<file path="src/rtl/sdrc_arb_pkg.sv">
// Shared types and helpers for the SDRAM controller request-port arbiter.
package sdrc_arb_pkg;

    typedef enum logic [1:0] {
        ARB_IDLE = 2'd0,
        ARB_REQ  = 2'd1,
        ARB_XFR  = 2'd2
    } arb_state_t;

    // Width of a port index; never narrower than one bit.
    function automatic int arb_id_w(input int n_ports);
        return (n_ports < 2) ? 1 : $clog2(n_ports);
    endfunction

endpackage

</file>
<file path="src/rtl/sdrc_rr_pick.sv">
// Combinational round-robin select: the first requester at or after ptr, wrapping to 0.
module sdrc_rr_pick
    import sdrc_arb_pkg::*;
#(
    parameter int N_PORTS = 4,
    parameter int ID_W    = arb_id_w(N_PORTS)
) (
    input  logic [N_PORTS-1:0] req,
    input  logic [ID_W-1:0]    ptr,
    output logic [ID_W-1:0]    idx,
    output logic               found
);

    logic [ID_W-1:0] cand;

    // Walk the ports starting at ptr and keep the first one that is requesting.
    always_comb begin
        idx   = '0;
        found = 1'b0;
        cand  = '0;
        for (int i = 0; i < N_PORTS; i++) begin
            cand = ID_W'((int'(ptr) + i) % N_PORTS);
            if (!found && req[cand]) begin
                found = 1'b1;
                idx   = cand;
            end
        end
    end

endmodule

</file>
<file path="src/rtl/sdrc_port_arbiter.sv">
// Round-robin arbiter sharing the SDRAM controller application request port.
// Ownership is held from grant until the controller reports the last data beat,
// so owner_id can steer the read/write data paths for the whole burst.
module sdrc_port_arbiter
    import sdrc_arb_pkg::*;
#(
    parameter int N_PORTS = 4,
    parameter int ADDR_W  = 26,
    parameter int LEN_W   = 9,
    parameter int ACK_TMO = 255,
    localparam int ID_W   = arb_id_w(N_PORTS)
) (
    input  logic                      clk,
    input  logic                      reset_n,
    input  logic [N_PORTS-1:0]        port_req,
    input  logic [N_PORTS*ADDR_W-1:0] port_addr,
    input  logic [N_PORTS*LEN_W-1:0]  port_len,
    input  logic [N_PORTS-1:0]        port_wr_n,
    output logic [N_PORTS-1:0]        port_ack,
    output logic                      owner_vld,
    output logic [ID_W-1:0]           owner_id,
    output logic                      app_req,
    output logic [ADDR_W-1:0]         app_req_addr,
    output logic [LEN_W-1:0]          app_req_len,
    output logic                      app_req_wr_n,
    input  logic                      app_req_ack,
    input  logic                      app_xfr_done,
    output logic                      ack_tmo_err
);

    localparam int TMO_W = $clog2(ACK_TMO + 1);

    // Left as a plain internal signal so coverage interfaces can bind to it.
    arb_state_t      arb_state;
    logic [ID_W-1:0] rr_ptr;
    logic [ID_W-1:0] pick_idx;
    logic            pick_found;
    logic [ID_W-1:0] next_ptr;
    logic [TMO_W-1:0] tmo_cnt;

    sdrc_rr_pick #(
        .N_PORTS (N_PORTS),
        .ID_W    (ID_W)
    ) u_rr_pick (
        .req   (port_req),
        .ptr   (rr_ptr),
        .idx   (pick_idx),
        .found (pick_found)
    );

    assign next_ptr = (owner_id == ID_W'(N_PORTS - 1)) ? '0 : owner_id + 1'b1;

    // Arbitration FSM: grant in IDLE, hold the request until accepted, then wait for the burst to finish.
    always_ff @(posedge clk or negedge reset_n) begin
        if (!reset_n) begin
            arb_state    <= ARB_IDLE;
            rr_ptr       <= '0;
            owner_id     <= '0;
            owner_vld    <= 1'b0;
            app_req      <= 1'b0;
            app_req_addr <= '0;
            app_req_len  <= '0;
            app_req_wr_n <= 1'b0;
            port_ack     <= '0;
            tmo_cnt      <= '0;
            ack_tmo_err  <= 1'b0;
        end else begin
            port_ack    <= '0;
            ack_tmo_err <= 1'b0;
            case (arb_state)
                ARB_IDLE: begin
                    if (pick_found) begin
                        owner_id     <= pick_idx;
                        owner_vld    <= 1'b1;
                        app_req      <= 1'b1;
                        app_req_addr <= port_addr[int'(pick_idx)*ADDR_W +: ADDR_W];
                        app_req_len  <= port_len[int'(pick_idx)*LEN_W +: LEN_W];
                        app_req_wr_n <= port_wr_n[pick_idx];
                        tmo_cnt      <= TMO_W'(1);
                        ack_tmo_err  <= (ACK_TMO == 1);
                        arb_state    <= ARB_REQ;
                    end
                end
                ARB_REQ: begin
                    if (app_req_ack) begin
                        app_req            <= 1'b0;
                        port_ack[owner_id] <= 1'b1;
                        rr_ptr             <= next_ptr;
                        if (app_xfr_done) begin
                            owner_vld <= 1'b0;
                            arb_state <= ARB_IDLE;
                        end else begin
                            arb_state <= ARB_XFR;
                        end
                    end else if (tmo_cnt != TMO_W'(ACK_TMO)) begin
                        tmo_cnt     <= tmo_cnt + 1'b1;
                        ack_tmo_err <= (tmo_cnt == TMO_W'(ACK_TMO - 1));
                    end
                end
                ARB_XFR: begin
                    if (app_xfr_done) begin
                        owner_vld <= 1'b0;
                        arb_state <= ARB_IDLE;
                    end
                end
                default: begin
                    arb_state <= ARB_IDLE;
                end
            endcase
        end
    end

endmodule

</file>
<file path="config.mk">
export PLATFORM = asap7
export DESIGN_NAME = sdrc_port_arbiter
export DESIGN_NICKNAME = d
export VERILOG_FILES = /design/src/rtl/sdrc_arb_pkg.sv /design/src/rtl/sdrc_rr_pick.sv /design/src/rtl/sdrc_port_arbiter.sv
export SDC_FILE = /design/constraint.sdc
export NUM_CORES = 1
export LEC_CHECK = 0
export BUFFER_PORTS_ARGS = -buffer_cell BUFx4_ASAP7_75t_R
export CAP_MARGIN = 20
export CORE_MARGIN = 1
export CORE_UTILIZATION = 53
export CORNER = WC
export CTS_CLUSTER_DIAMETER = 50
export DETAILED_ROUTE_END_ITERATION = 8
export PLACE_DENSITY = 0.88
export SLEW_MARGIN = 20
export SYNTH_ARGS = -nofsm -noshare
export SYNTH_HDL_FRONTEND = slang
export SYNTH_SLANG_ARGS = --single-unit
</file>
<file path="constraint.sdc">
# times in ps, capacitances in fF
create_clock -name clk -period 1340 [get_ports clk]
set_input_delay 67 -clock clk [delete_from_list [all_inputs] [get_ports clk]]
set_output_delay 67 -clock clk [all_outputs]
set_load 1 [all_outputs]
</file>
[Yosys cells after proc, flatten, opt, wreduce, memory -nomap -nowiden]
Cells that the tools add are included.
Operators by class
  $lt $le $gt $ge: 7
  div/mod/pow operators: 0
  shifts and indexed selects: 2
  bitwise logic cells: 0
  $mul: 2
  mux-type cells: 41
  $add $sub $neg: 5
  reduce and logical (&&, ||, !) cells: 16
  equality and inequality tests: 10
Operators with widths (count)
  $shiftx A104 B8 Y26: 1
  $shiftx A36 B7 Y9: 1
  $mux W8: 3
  $lt A2 B3 Y1 const B: 6
  $mux W2: 9
  $mux W1: 17
  $pmux W8 S2: 1
  $mul A2 B4 Y6 const B: 2
  $bmux W1 S2: 5
  $ne A2 B2 Y1 const B: 5
  $reduce_and A3 Y1: 3
  $add A8 B1 Y8 const B: 1
  $eq A8 B8 Y1 const B: 1
  $mux W4: 2
  $ne A8 B8 Y1 const B: 1
  $pmux W2 S3: 1
  $add A2 B1 Y2 const B: 2
  $add A2 B2 Y2 const B: 2
  $eq A2 B2 Y1 const B: 2
  $logic_and A1 B1 Y1: 4
  $reduce_and A2 Y1: 2
  $reduce_and A4 Y1: 1
  $logic_not A1 Y1: 3
  $pmux W1 S3: 1
  7 further kinds: 7
Storage, ports and cells
  memories: 0
  flip-flop bits (word level): 57
  memory bits (writable): 0
  ROM bits: 0
  output and inout bits: 45
  bits in latches: 0
  word-level logic and storage cells: 94

[Longest topological paths before layout]
Gate-level depths: netlist of the first run.
  word-level depth: 14
  gate-level depth with buffers: 7
  depth with buffers taken out: 5

[Hierarchy]
From an unflattened synthesis of the first run, not the netlist that was laid out.
Second synthesis, totals
  cell total of the unflattened synthesis: 512
  area, all modules: 59.647 sq um
Modules (own cells, without submodules)
  sdrc_port_arbiter: seq. area each 21.608 sq um, area each 58.451 sq um, instances 1, cells each 499
  sdrc_rr_pick: seq. area each 0.000 sq um, area each 1.196 sq um, instances 1, cells each 13

[Least setup slack after synthesis of the first run]
No wires, ideal clock.
  path kind: flip-flop to flip-flop
  start point: reg rr_ptr[0]
  end point: reg app_req_addr[0]
  setup slack: 888.6 ps
  setup time: 35.7 ps
  stages on the path, launching flop included: 6
  buffers on the path: 1
  clock period less this slack: 451.4 ps
  arrival time: 415.7 ps
  path through: DFFASRHQNx1 > AOI221x1 > OAI21x1 > BUFx3 > AO21x1 > OA222x2
On the way
  longest elaborated chain between the ends: 14
RTL lines
  from (decl): line sdrc_port_arbiter.sv:35  | logic [ID_W-1:0] rr_ptr;
  from (signal assigned): line sdrc_port_arbiter.sv:88  | rr_ptr <= next_ptr;
  parallel branches: the longest is 14 deep, another holds $mul A2 B4 Y6
  to (signal assigned): line sdrc_port_arbiter.sv:76  | app_req_addr <= port_addr[int'(pick_idx)*ADDR_W +: ADDR_W];
  to (decl): line sdrc_port_arbiter.sv:23  | output logic [ADDR_W-1:0] app_req_addr,
Parallel ways; which one is timed is not known. The select of a mux whose other input is x is not followed.
A chain may end at the register's enable or synchronous reset.

[Worst setup path in the final report of the first run]
  start point: reg rr_ptr[0]
  end point: reg app_req_addr[6]
The elaborated chain is that of the path after synthesis.

==> results of run 1 <==
path summary, 6_finish.rpt:
path,startpoint,to,slack [ps],depth (start not counted)
max in group asynchronous,reset_n,owner_id[0]$_DFFE_PN0P_,1265,1
min in group clk,app_xfr_done,arb_state[1]$_DFFE_PN0P_,12,3
worst max register to register,rr_ptr[0]$_DFFE_PN0P_,app_req_addr[6]$_DFFE_PN0P_,748,6
worst max-delay path,rr_ptr[0]$_DFFE_PN0P_,app_req_addr[6]$_DFFE_PN0P_,748,6
worst min-delay path,reset_n,app_req_addr[21]$_DFFE_PN0P_,-0.4,1
worst min register to register,tmo_cnt[7]$_DFFE_PN0P_,tmo_cnt[7]$_DFFE_PN0P_,85,1
final cells by class:
type	count	area share [%]
clock inverters	2	0.1847
multi-input cells	249	35.84
repair buffers	203	26.00
tie cells	57	3.158
well taps	74	2.733
clock buffers	12	1.533
flip-flops and latches	57	27.37
inverters	57	3.176
cells in the final DEF, fill, tap and decap left out, types with 7 or more instances in the layout:
cell	synthesis	layout
BUFx4	0	196
AO21x1	81	81
OA211x2	74	74
DFFASRHQNx1	57	57
TIEHIx1	1	57
INVx1	56	56
AO222x2	29	29
BUFx2	35	15
OA222x2	9	9
AND3x1	8	8
NOR2x1	7	7
NAND2x1	7	7
repair_timing:
item / in CTS / in global routing
endpoints found under the hold margin: 1 / 0
resized for setup: 0 / 0
setup buffers: 0 / 0
hold buffers: 1 / 0
state kept, by name, summed over array words and instances, names as in the netlist:
register and cells:
app_req_addr 26, app_req_len 9, app_req_wr_n 1, ack_tmo_err 1
owner_id 2, rr_ptr 2, owner_vld 1, app_req 1
tmo_cnt 8, port_ack 4, arb_state 2
layer usage:
metal / GRT usage (%) / wire length (um)
M7: 0 / 0
M6: 0 / 0
M5: 7.076 / 132
M4: 6.202 / 243
M3: 23.17 / 710
M2: 25.37 / 455
per-stage QoR:
step           hold WS [ps]  area (sq um)  worst slack (ps)  power (uW)  util, %
3_5_place_dp          85.44         77.52             754.8       231.0    76.03
4_1_cts               9.906         78.95             757.6       256.4    77.43
3_3_place_gp          84.39         77.52             764.4       228.6    76.03
2_1_floorplan         38.75         58.22             888.6       190.8        -
6_report            -0.3699         78.95             748.0       256.5    77.43
5_1_grt               3.133         78.95             729.7       265.5    77.43
power by group:
| part | switching [uW] | internal (uW) |
|---|---|---|
| Clock | 14.1 | 12.1 |
| Sequential | 9.03 | 60.8 |
| Combinational | 68.6 | 91.1 |
logic make-up (layout without fill, tap and decap cells):
family / Yosys count / after routing / synth area share [%]
AO/OA/AOI/OAI: 203 / 203 / 42.33
flip-flops: 57 / 57 / 38.75
AND/OR/NAND/NOR: 42 / 42 / 7.268
other: 1 / 57 / 0.07843
XOR/XNOR: 4 / 4 / 1.150
buffers and inverters: 100 / 274 / 10.43
==> flow_summary.yaml, run 1 <==
timing:
  grt_setup_unrepaired: "no"
  fin_crit_sh_pct: 44.18
  maxSlewHeadroom_pct: 23.44
  worst_pin_slew_ps: 245.0
  maxSlewViolCount: 0
  hold_viol_final: 1
  max_freq_mhz: 1689
  period_minus_slack_ps: 592.0
  final.setup.tns_ps: 0
  holdWs_ps: -0.3699
  skew_ps: 7.612
  setup_violations: 0
yosys:
  ys_seq_area_share_pct: 38.75
  synth_area_leaders: "DFFASRHQNx1 (39%), OA211x2 (15%), AO21x1 (13%)"
  netlist_instances: 407
  ys_types: 29
  synth_top_area_share_pct: 38.75
  yosysTopAreaCell: "DFFASRHQNx1"
  syn_area_sq_um: 55.77
  async_flop_share_pct: 100.0
  yosysMostFrequentCell: "AO21x1"
  synth_seq_cells: 57
  synth_common_cells: "AO21x1 (81), OA211x2 (74), DFFASRHQNx1 (57), INVx1 (56), BUFx2 (35)"
  synth_flop_cell: "DFFASRHQNx1"
  avgSynthCellArea_sq_um: 0.1370
  yosys_warnings: 1
critical_path:
  cp.arrival_ps: 655
  worst_setup_path_start_kind: "flip-flop"
  cpMaxStageDelayCell: "BUFx2"
  end_kind: "flip-flop"
  crit_type: "reg -> reg"
  cp.required_ps: 1403
  critical_path_buf_inv_count: 1
  path_max_fanout: 38
  path_delay_family: "compound AO/OA/AOI/OAI gates"
  crit_chain: "NAND2x1 > OA211x2 > BUFx2 > OA211x2 > AO21x1 > AO222x2"
  crit_top_cell: "OA211x2"
  cp_slowest_stage_delay_ps: 135
clocking:
  cts_buffers: 9
  cts.clk_slew.worst_paths_ps: 46
  clk_latency_ps: 92
  cts_root_buf: "BUFx2"
  cts.sinks: 57
  clockBufferDepth: 2
  cts_tree: "built"
  cts.htree.levels: 3
floorplan:
  die_h_um: 12.26
  start_util_pct: 54.70
  rows: 37
  core_region_area_sq_um: 102.0
  ios: 197
  die_w_um: 12.26
  dieArea_sq_um: 150.2
final_layout:
  stdcell_count: 711
  layout-drive-gt1-share_pct: 54.47
  multiInputGateArea_sq_um: 28.30
  syn_to_final_growth_pct: 41.57
  fillers: 537
  register_area_sq_um: 21.61
  antennaDiodeCount: 0
  finalNetCount: 786
power:
  p_leak_uw: 0.8644
  ir_drop_mv: 1.490
  power_density_nw_per_um2: 3249
worst_hold_path:
  hold_class: "in -> async"
routing:
  vias: 5190
  first_iter_violations: 214
  first_pass_iters: 4
  ant_nets: 0
  drc: 0
  via_per_inst: 7.300
  wl_per_cell_um: 2.169
  totalWireLength_um: 1542
grt:
  grt_first_pass_wirelength_um: 2402
  grt_pass1_vias: 4932
  grtUsageTotal_pct: 12.43
  overflow: 0
  grt_max_degree: 73
job:
  maxCapViolations: 0
run_status:
  violations: "hold timing"
  outcome: "finished with violations"
place:
  io_buffers: 196
  dp_cells: 696
  place_hpwl_um: 1165
  gp_congestion: 0.5635
Power figures use the tool's default switching activity.
==> inputs of run 2 (changes only) <==
--- a/config.mk
+++ b/config.mk
@@ -8,11 +8,11 @@
 export BUFFER_PORTS_ARGS = -buffer_cell BUFx4_ASAP7_75t_R
 export CAP_MARGIN = 20
 export CORE_MARGIN = 1
-export CORE_UTILIZATION = 53
+export CORE_UTILIZATION = 49
 export CORNER = WC
 export CTS_CLUSTER_DIAMETER = 50
 export DETAILED_ROUTE_END_ITERATION = 8
-export PLACE_DENSITY = 0.88
+export PLACE_DENSITY = 0.82
 export SLEW_MARGIN = 20
 export SYNTH_ARGS = -nofsm -noshare
 export SYNTH_HDL_FRONTEND = slang
==> constraint.sdc (replaced) <==
# times in ps, capacitances in fF
create_clock -name clk -period 570 [get_ports clk]
set_input_delay 28.5 -clock clk [delete_from_list [all_inputs] [get_ports clk]]
set_output_delay 28.5 -clock clk [all_outputs]
set_load 1 [all_outputs]
==> flow_summary.yaml, run 2 (synthesis gave the netlist of run 1 again) <==
run_status:
  outcome: "finished clean"
power:
  p_sw_share_pct: 34.73
  p_leak_uw: 0.8861
  comb_power_share_pct: 60.8
  seq_power_share_pct: 26.3
  net-switching-power_uw: 216.9
  power_density_nw_per_um2: 7786
  internal_power_uw: 406.9
  clock_power_share_pct: 12.9
  ir_drop_mv: 5.027
routing:
  via_per_inst: 7.448
  first_pass_iters: 4
  first_iter_violations: 217
  totalWireLength_um: 1556
  drc: 0
  ant_nets: 0
  wl_per_cell_um: 2.149
  vias: 5392
timing:
  final.setup.tns_ps: 0
  skew_ps: 6.337
  maxSlewViolCount: 0
  setup_violations: 0
  period_minus_slack_ps: 508.8
  worst_pin_slew_ps: 247.2
  max_freq_mhz: 1966
  hold_viol_final: 0
  grt_setup_unrepaired: "no"
  holdWs_ps: 7.678
  fin_crit_sh_pct: 89.26
  maxSlewHeadroom_pct: 22.74
clocking:
  cts.sinks: 57
  cts_tree: "built"
  cts_buffers: 9
  clockBufferDepth: 2
  clk_latency_ps: 88
  cts_resized: 0
  cts.clk_slew.worst_paths_ps: 32
  cts.htree.levels: 3
  cts_root_buf: "BUFx4"
final_layout:
  fillers: 621
  reg_top3: "app_req_addr x26, app_req_len x9, tmo_cnt x8"
  stdcell_count: 724
  antennaDiodeCount: 0
  top_register: "app_req_addr"
  final_common_cell: "BUFx4"
  largest_reg_flops: 26
  layout-drive-gt1-share_pct: 55.11
  syn_to_final_growth_pct: 43.87
  final_cell_mix: "BUFx4 (205), AO21x1 (81), OA211x2 (74), DFFASRHQNx1 (57), TIEHIx1 (57)"
  finalNetCount: 794
floorplan:
  dieArea_sq_um: 160.5
  start_util_pct: 49.79
  rows: 39
  core_region_area_sq_um: 112.0
  die_h_um: 12.67
  ios: 197
  die_w_um: 12.67
critical_path:
  end_kind: "flip-flop"
  crit_type: "reg -> reg"
  cp.arrival_ps: 568
  path_max_fanout: 55
  cp_slowest_stage_delay_ps: 125
  cp.required_ps: 629
  crit_chain: "NAND2x1 > OA211x2 > BUFx3 > OA211x2 > AO21x1 > OA222x2"
  cpMaxStageDelayCell: "DFFASRHQNx1"
  r2r_cells: 6
  worst_setup_path_start_kind: "flip-flop"
  crit_top_cell: "OA211x2"
grt:
  gr-usage-m2_pct: 24.63
  use_m4_pct: 4.540
  grt_first_pass_wirelength_um: 2497
  use_m3_pct: 22.75
  grt_max_degree: 73
  grt_busiest_layer: "M2"
  grt_pass1_vias: 5198
  overflow: 0
  grtUsageTotal_pct: 11.84
job:
  maxCapViolations: 0
place:
  dp_cells: 704
  gp_congestion: 0.5706
  io_buffers: 196
  place_hpwl_um: 1168
worst_hold_path:
  hold_class: "in -> reg"
  holdPathStages: 4
## run 2: changes by cell type in the layout (fill, tap and decap cells not counted)
cell   before  now
BUFx2      15   11
BUFx8       2    4
BUFx4     196  205
INVx3       2    1
BUFx3       1    4
## run 2: critical path: cells and delay by family (launching register included)
kind                   cells  cell delay (ps)
AO/OA/AOI/OAI              4              201
flip-flops                 1              125
buffers and inverters      1               89
AND/OR/NAND/NOR            1               34
## run 2: final timing paths
kind	slack [ps]	start	to
hold / removal	8	app_xfr_done	arb_state[1]$_DFFE_PN0P_
setup reg to reg	61	rr_ptr[0]$_DFFE_PN0P_	app_req_addr[17]$_DFFE_PN0P_
setup / recovery	61	rr_ptr[0]$_DFFE_PN0P_	app_req_addr[17]$_DFFE_PN0P_
max in group asynchronous	484	reset_n	tmo_cnt[2]$_DFFE_PN0P_
hold reg to reg	85	tmo_cnt[7]$_DFFE_PN0P_	tmo_cnt[7]$_DFFE_PN0P_
min in group asynchronous	20	reset_n	port_ack[1]$_DFF_PN0_
## run 2: metal layers
metal | vias to the layer above | wire (um)
M7 | - | 0
M2 | 2776 | 470
M5 | 0 | 132
M1 | 1955 | -
M3 | 538 | 724
M4 | 123 | 228
M6 | 0 | 0
## run 2: per-stage QoR
stage,power (uW),utilization [%],instance area (sq um),setup slack (ps)
2_1_floorplan,447.9,-,58.22,118.6
3_3_place_gp,541.0,69.61,77.97,94.00
3_5_place_dp,545.7,69.61,77.97,83.61
4_1_cts,624.9,71.56,80.16,76.37
5_1_grt,648.0,71.63,80.23,53.02
6_report,624.7,71.63,80.23,61.24
## run 2: layout make-up
cell class	instances	area [sq um]	share of cell area (%)
Multi-Input combinational cell	249	28.30	35.27
Sequential cell	57	21.61	26.93
Timing Repair Buffer	211	21.16	26.37
Inverter	57	2.508	3.126
Tie cell	57	2.493	3.107
Tap cell	78	2.274	2.835
Clock buffer	14	1.823	2.271
Clock inverter	1	0.07290	0.09086
## run 2: repair_timing
| action | 4_1_cts | 5_1_grt |
|---|---|---|
| hold buffers | 4 | 1 |
| setup buffers | 0 | 0 |
| hold endpoints to repair | 60 | 1 |
## run 2: power by group through the flow
stage	logic [uW]	clock network, uW	registers, uW
2_1_floorplan	288	0	160
3_3_place_gp	375	0	166
3_5_place_dp	379	0	166
4_1_cts	380	80.3	164
5_1_grt	398	83.4	167
6_report	380	80.3	164
==> inputs of run 3 (changes only) <==
--- a/config.mk
+++ b/config.mk
@@ -7,12 +7,14 @@
 export LEC_CHECK = 0
 export BUFFER_PORTS_ARGS = -buffer_cell BUFx4_ASAP7_75t_R
 export CAP_MARGIN = 20
+export CELL_PAD_IN_SITES_DETAIL_PLACEMENT = 1
+export CELL_PAD_IN_SITES_GLOBAL_PLACEMENT = 1
 export CORE_MARGIN = 1
-export CORE_UTILIZATION = 49
+export CORE_UTILIZATION = 37
 export CORNER = WC
 export CTS_CLUSTER_DIAMETER = 50
 export DETAILED_ROUTE_END_ITERATION = 8
-export PLACE_DENSITY = 0.82
+export PLACE_DENSITY_LB_ADDON = 0.1
 export SLEW_MARGIN = 20
 export SYNTH_ARGS = -nofsm -noshare
 export SYNTH_HDL_FRONTEND = slang
==> flow_summary.yaml, run 3 (synthesis gave the netlist of run 1 again) <==
run_status:
  outcome: "finished with violations"
  violations: "hold timing"
critical_path:
  r2r_start: "arb_state[0]$_DFFE_PN0P_"
  path_max_fanout: 23
  end_kind: "flip-flop"
  cp.arrival_ps: 568
  r2r_cells: 4
  crit_chain: "NAND3x2 > NOR2x1 > BUFx3 > AO222x2"
  cp_slowest_stage_delay_ps: 159
  crit_type: "reg -> reg"
  worst_setup_path_start_kind: "flip-flop"
  r2r_setup_slack_ps: 81
  reg2reg_to: "app_req_len[3]$_DFFE_PN0P_"
  cp.required_ps: 649
  cpMaxStageDelayCell: "DFFASRHQNx1"
floorplan:
  core_region_area_sq_um: 148.3
  ios: 197
  die_w_um: 14.28
  rows: 45
  start_util_pct: 37.61
  die_h_um: 14.28
  dieArea_sq_um: 203.8
timing:
  max_freq_mhz: 2046
  maxSlewViolCount: 0
  setup_violations: 0
  maxSlewHeadroom_pct: 32.69
  hold_viol_final: 2
  holdWs_ps: -0.04267
  final.setup.tns_ps: 0
  skew_ps: 5.494
  fin_crit_sh_pct: 85.76
  period_minus_slack_ps: 488.8
  worst_pin_slew_ps: 215.4
  grt_setup_unrepaired: "no"
routing:
  first_iter_violations: 187
  vias: 5243
  via_per_inst: 7.124
  wl_m4_um: 208
  wl_m3_um: 802
  totalWireLength_um: 1735
  drc: 0
  drt-m2-wl_um: 625
  first_pass_iters: 4
  wl_per_cell_um: 2.357
  ant_nets: 0
job:
  maxCapViolations: 0
worst_hold_path:
  hold_class: "in -> async"
clocking:
  cts.sinks: 57
  cts_resized: 0
  ctsHoldBuffers: 4
  cts_tree: "built"
  cts_root_buf: "BUFx4"
  clockBufferDepth: 2
  post-cts-setup-buffers: 0
  cts.htree.levels: 3
  cts_buffers: 9
  cts.clk_slew.worst_paths_ps: 30
  clk_latency_ps: 88
power:
  seq_power_share_pct: 26.1
  power_density_nw_per_um2: 7804
  comb_power_share_pct: 60.8
  p_leak_uw: 0.8921
  p_sw_share_pct: 34.65
  net-switching-power_uw: 218.5
  clock_power_share_pct: 13.2
  internal_power_uw: 411.1
  ir_drop_mv: 2.544
final_layout:
  syn_to_final_growth_pct: 44.86
  antennaDiodeCount: 0
  design_area_sq_um: 80.79
  final_cell_mix: "BUFx4 (205), AO21x1 (81), OA211x2 (74), DFFASRHQNx1 (57), TIEHIx1 (57)"
  reg_top3: "app_req_addr x26, app_req_len x9, tmo_cnt x8"
  final_common_cell: "BUFx4"
  register_area_sq_um: 21.61
  largest_reg_flops: 26
  top_register: "app_req_addr"
  fillers: 1089
  finalNetCount: 794
  layout-drive-gt1-share_pct: 55.11
  multiInputGateArea_sq_um: 28.30
grt:
  grt_first_pass_wirelength_um: 2704
  grtUsageTotal_pct: 10.42
  overflow: 0
  grt_max_degree: 67
  grt_pass1_vias: 5101
place:
  io_buffers: 196
  placed_area_sq_um: 78.51
  place_hpwl_um: 1312
  gp_congestion: 0.5680
[run 3: worst max path at each step]
stage                                  start                     endpoint  slack, ps
floorplan              rr_ptr[0]$_DFFE_PN0P_  app_req_addr[0]$_DFFE_PN0P_        119
global placement       rr_ptr[0]$_DFFE_PN0P_   app_req_len[1]$_DFFE_PN0P_         91
detailed placement     rr_ptr[0]$_DFFE_PN0P_   app_req_len[1]$_DFFE_PN0P_         89
CTS                 arb_state[0]$_DFFE_PN0P_   app_req_len[5]$_DFFE_PN0P_         83
global route        arb_state[0]$_DFFE_PN0P_   app_req_len[5]$_DFFE_PN0P_         63
finish              arb_state[0]$_DFFE_PN0P_   app_req_len[3]$_DFFE_PN0P_         81
[run 3: worst max-delay path: cells and delay by family (launching register included)]
kind | cells | cell delay (ps)
simple gates | 2 | 166
flops | 1 | 159
compound gates | 1 | 75
buf+inv | 1 | 69
[run 3: area by class of cell]
cell class                      instances  area share [%]
Clock buffer                           15           2.454
Inverter                               57           3.104
Multi-Input combinational cell        249           35.03
Sequential cell                        57           26.75
Tap cell                               90           3.249
Tie cell                               57           3.086
Timing Repair Buffer                  211           26.33
[run 3: metrics by stage]
| step | worst slack (ps) | std cells | utilization [%] | power, uW |
|---|---|---|---|---|
| 3_3_place_gp | 91.33 | 717 | 52.95 | 546.8 |
| 2_1_floorplan | 118.6 | 463 | - | 447.9 |
| 5_1_grt | 63.22 | 736 | 54.48 | 656.8 |
| 4_1_cts | 83.15 | 736 | 54.48 | 635.0 |
| 3_5_place_dp | 89.35 | 717 | 52.95 | 551.1 |
| 6_report | 81.18 | 736 | 54.48 | 630.5 |
[run 3: power by group through the flow]
stage | logic [uW] | registers [uW] | clock network (uW)
2_1_floorplan | 288 | 160 | 0
3_3_place_gp | 381 | 166 | 0
3_5_place_dp | 384 | 167 | 0
4_1_cts | 386 | 165 | 84.5
5_1_grt | 402 | 167 | 87.5
6_report | 383 | 164 | 83.1
[run 3: layer usage]
metal | global-route usage (%) | vias up | part of all wire, %
M5 | 4.344 | 0 | 5.7
M4 | 5.296 | 121 | 12
M2 | 21.87 | 2812 | 36
M3 | 19.74 | 355 | 46
M1 | - | 1955 | -
M6 | 0 | 0 | 0
M7 | 0 | - | 0
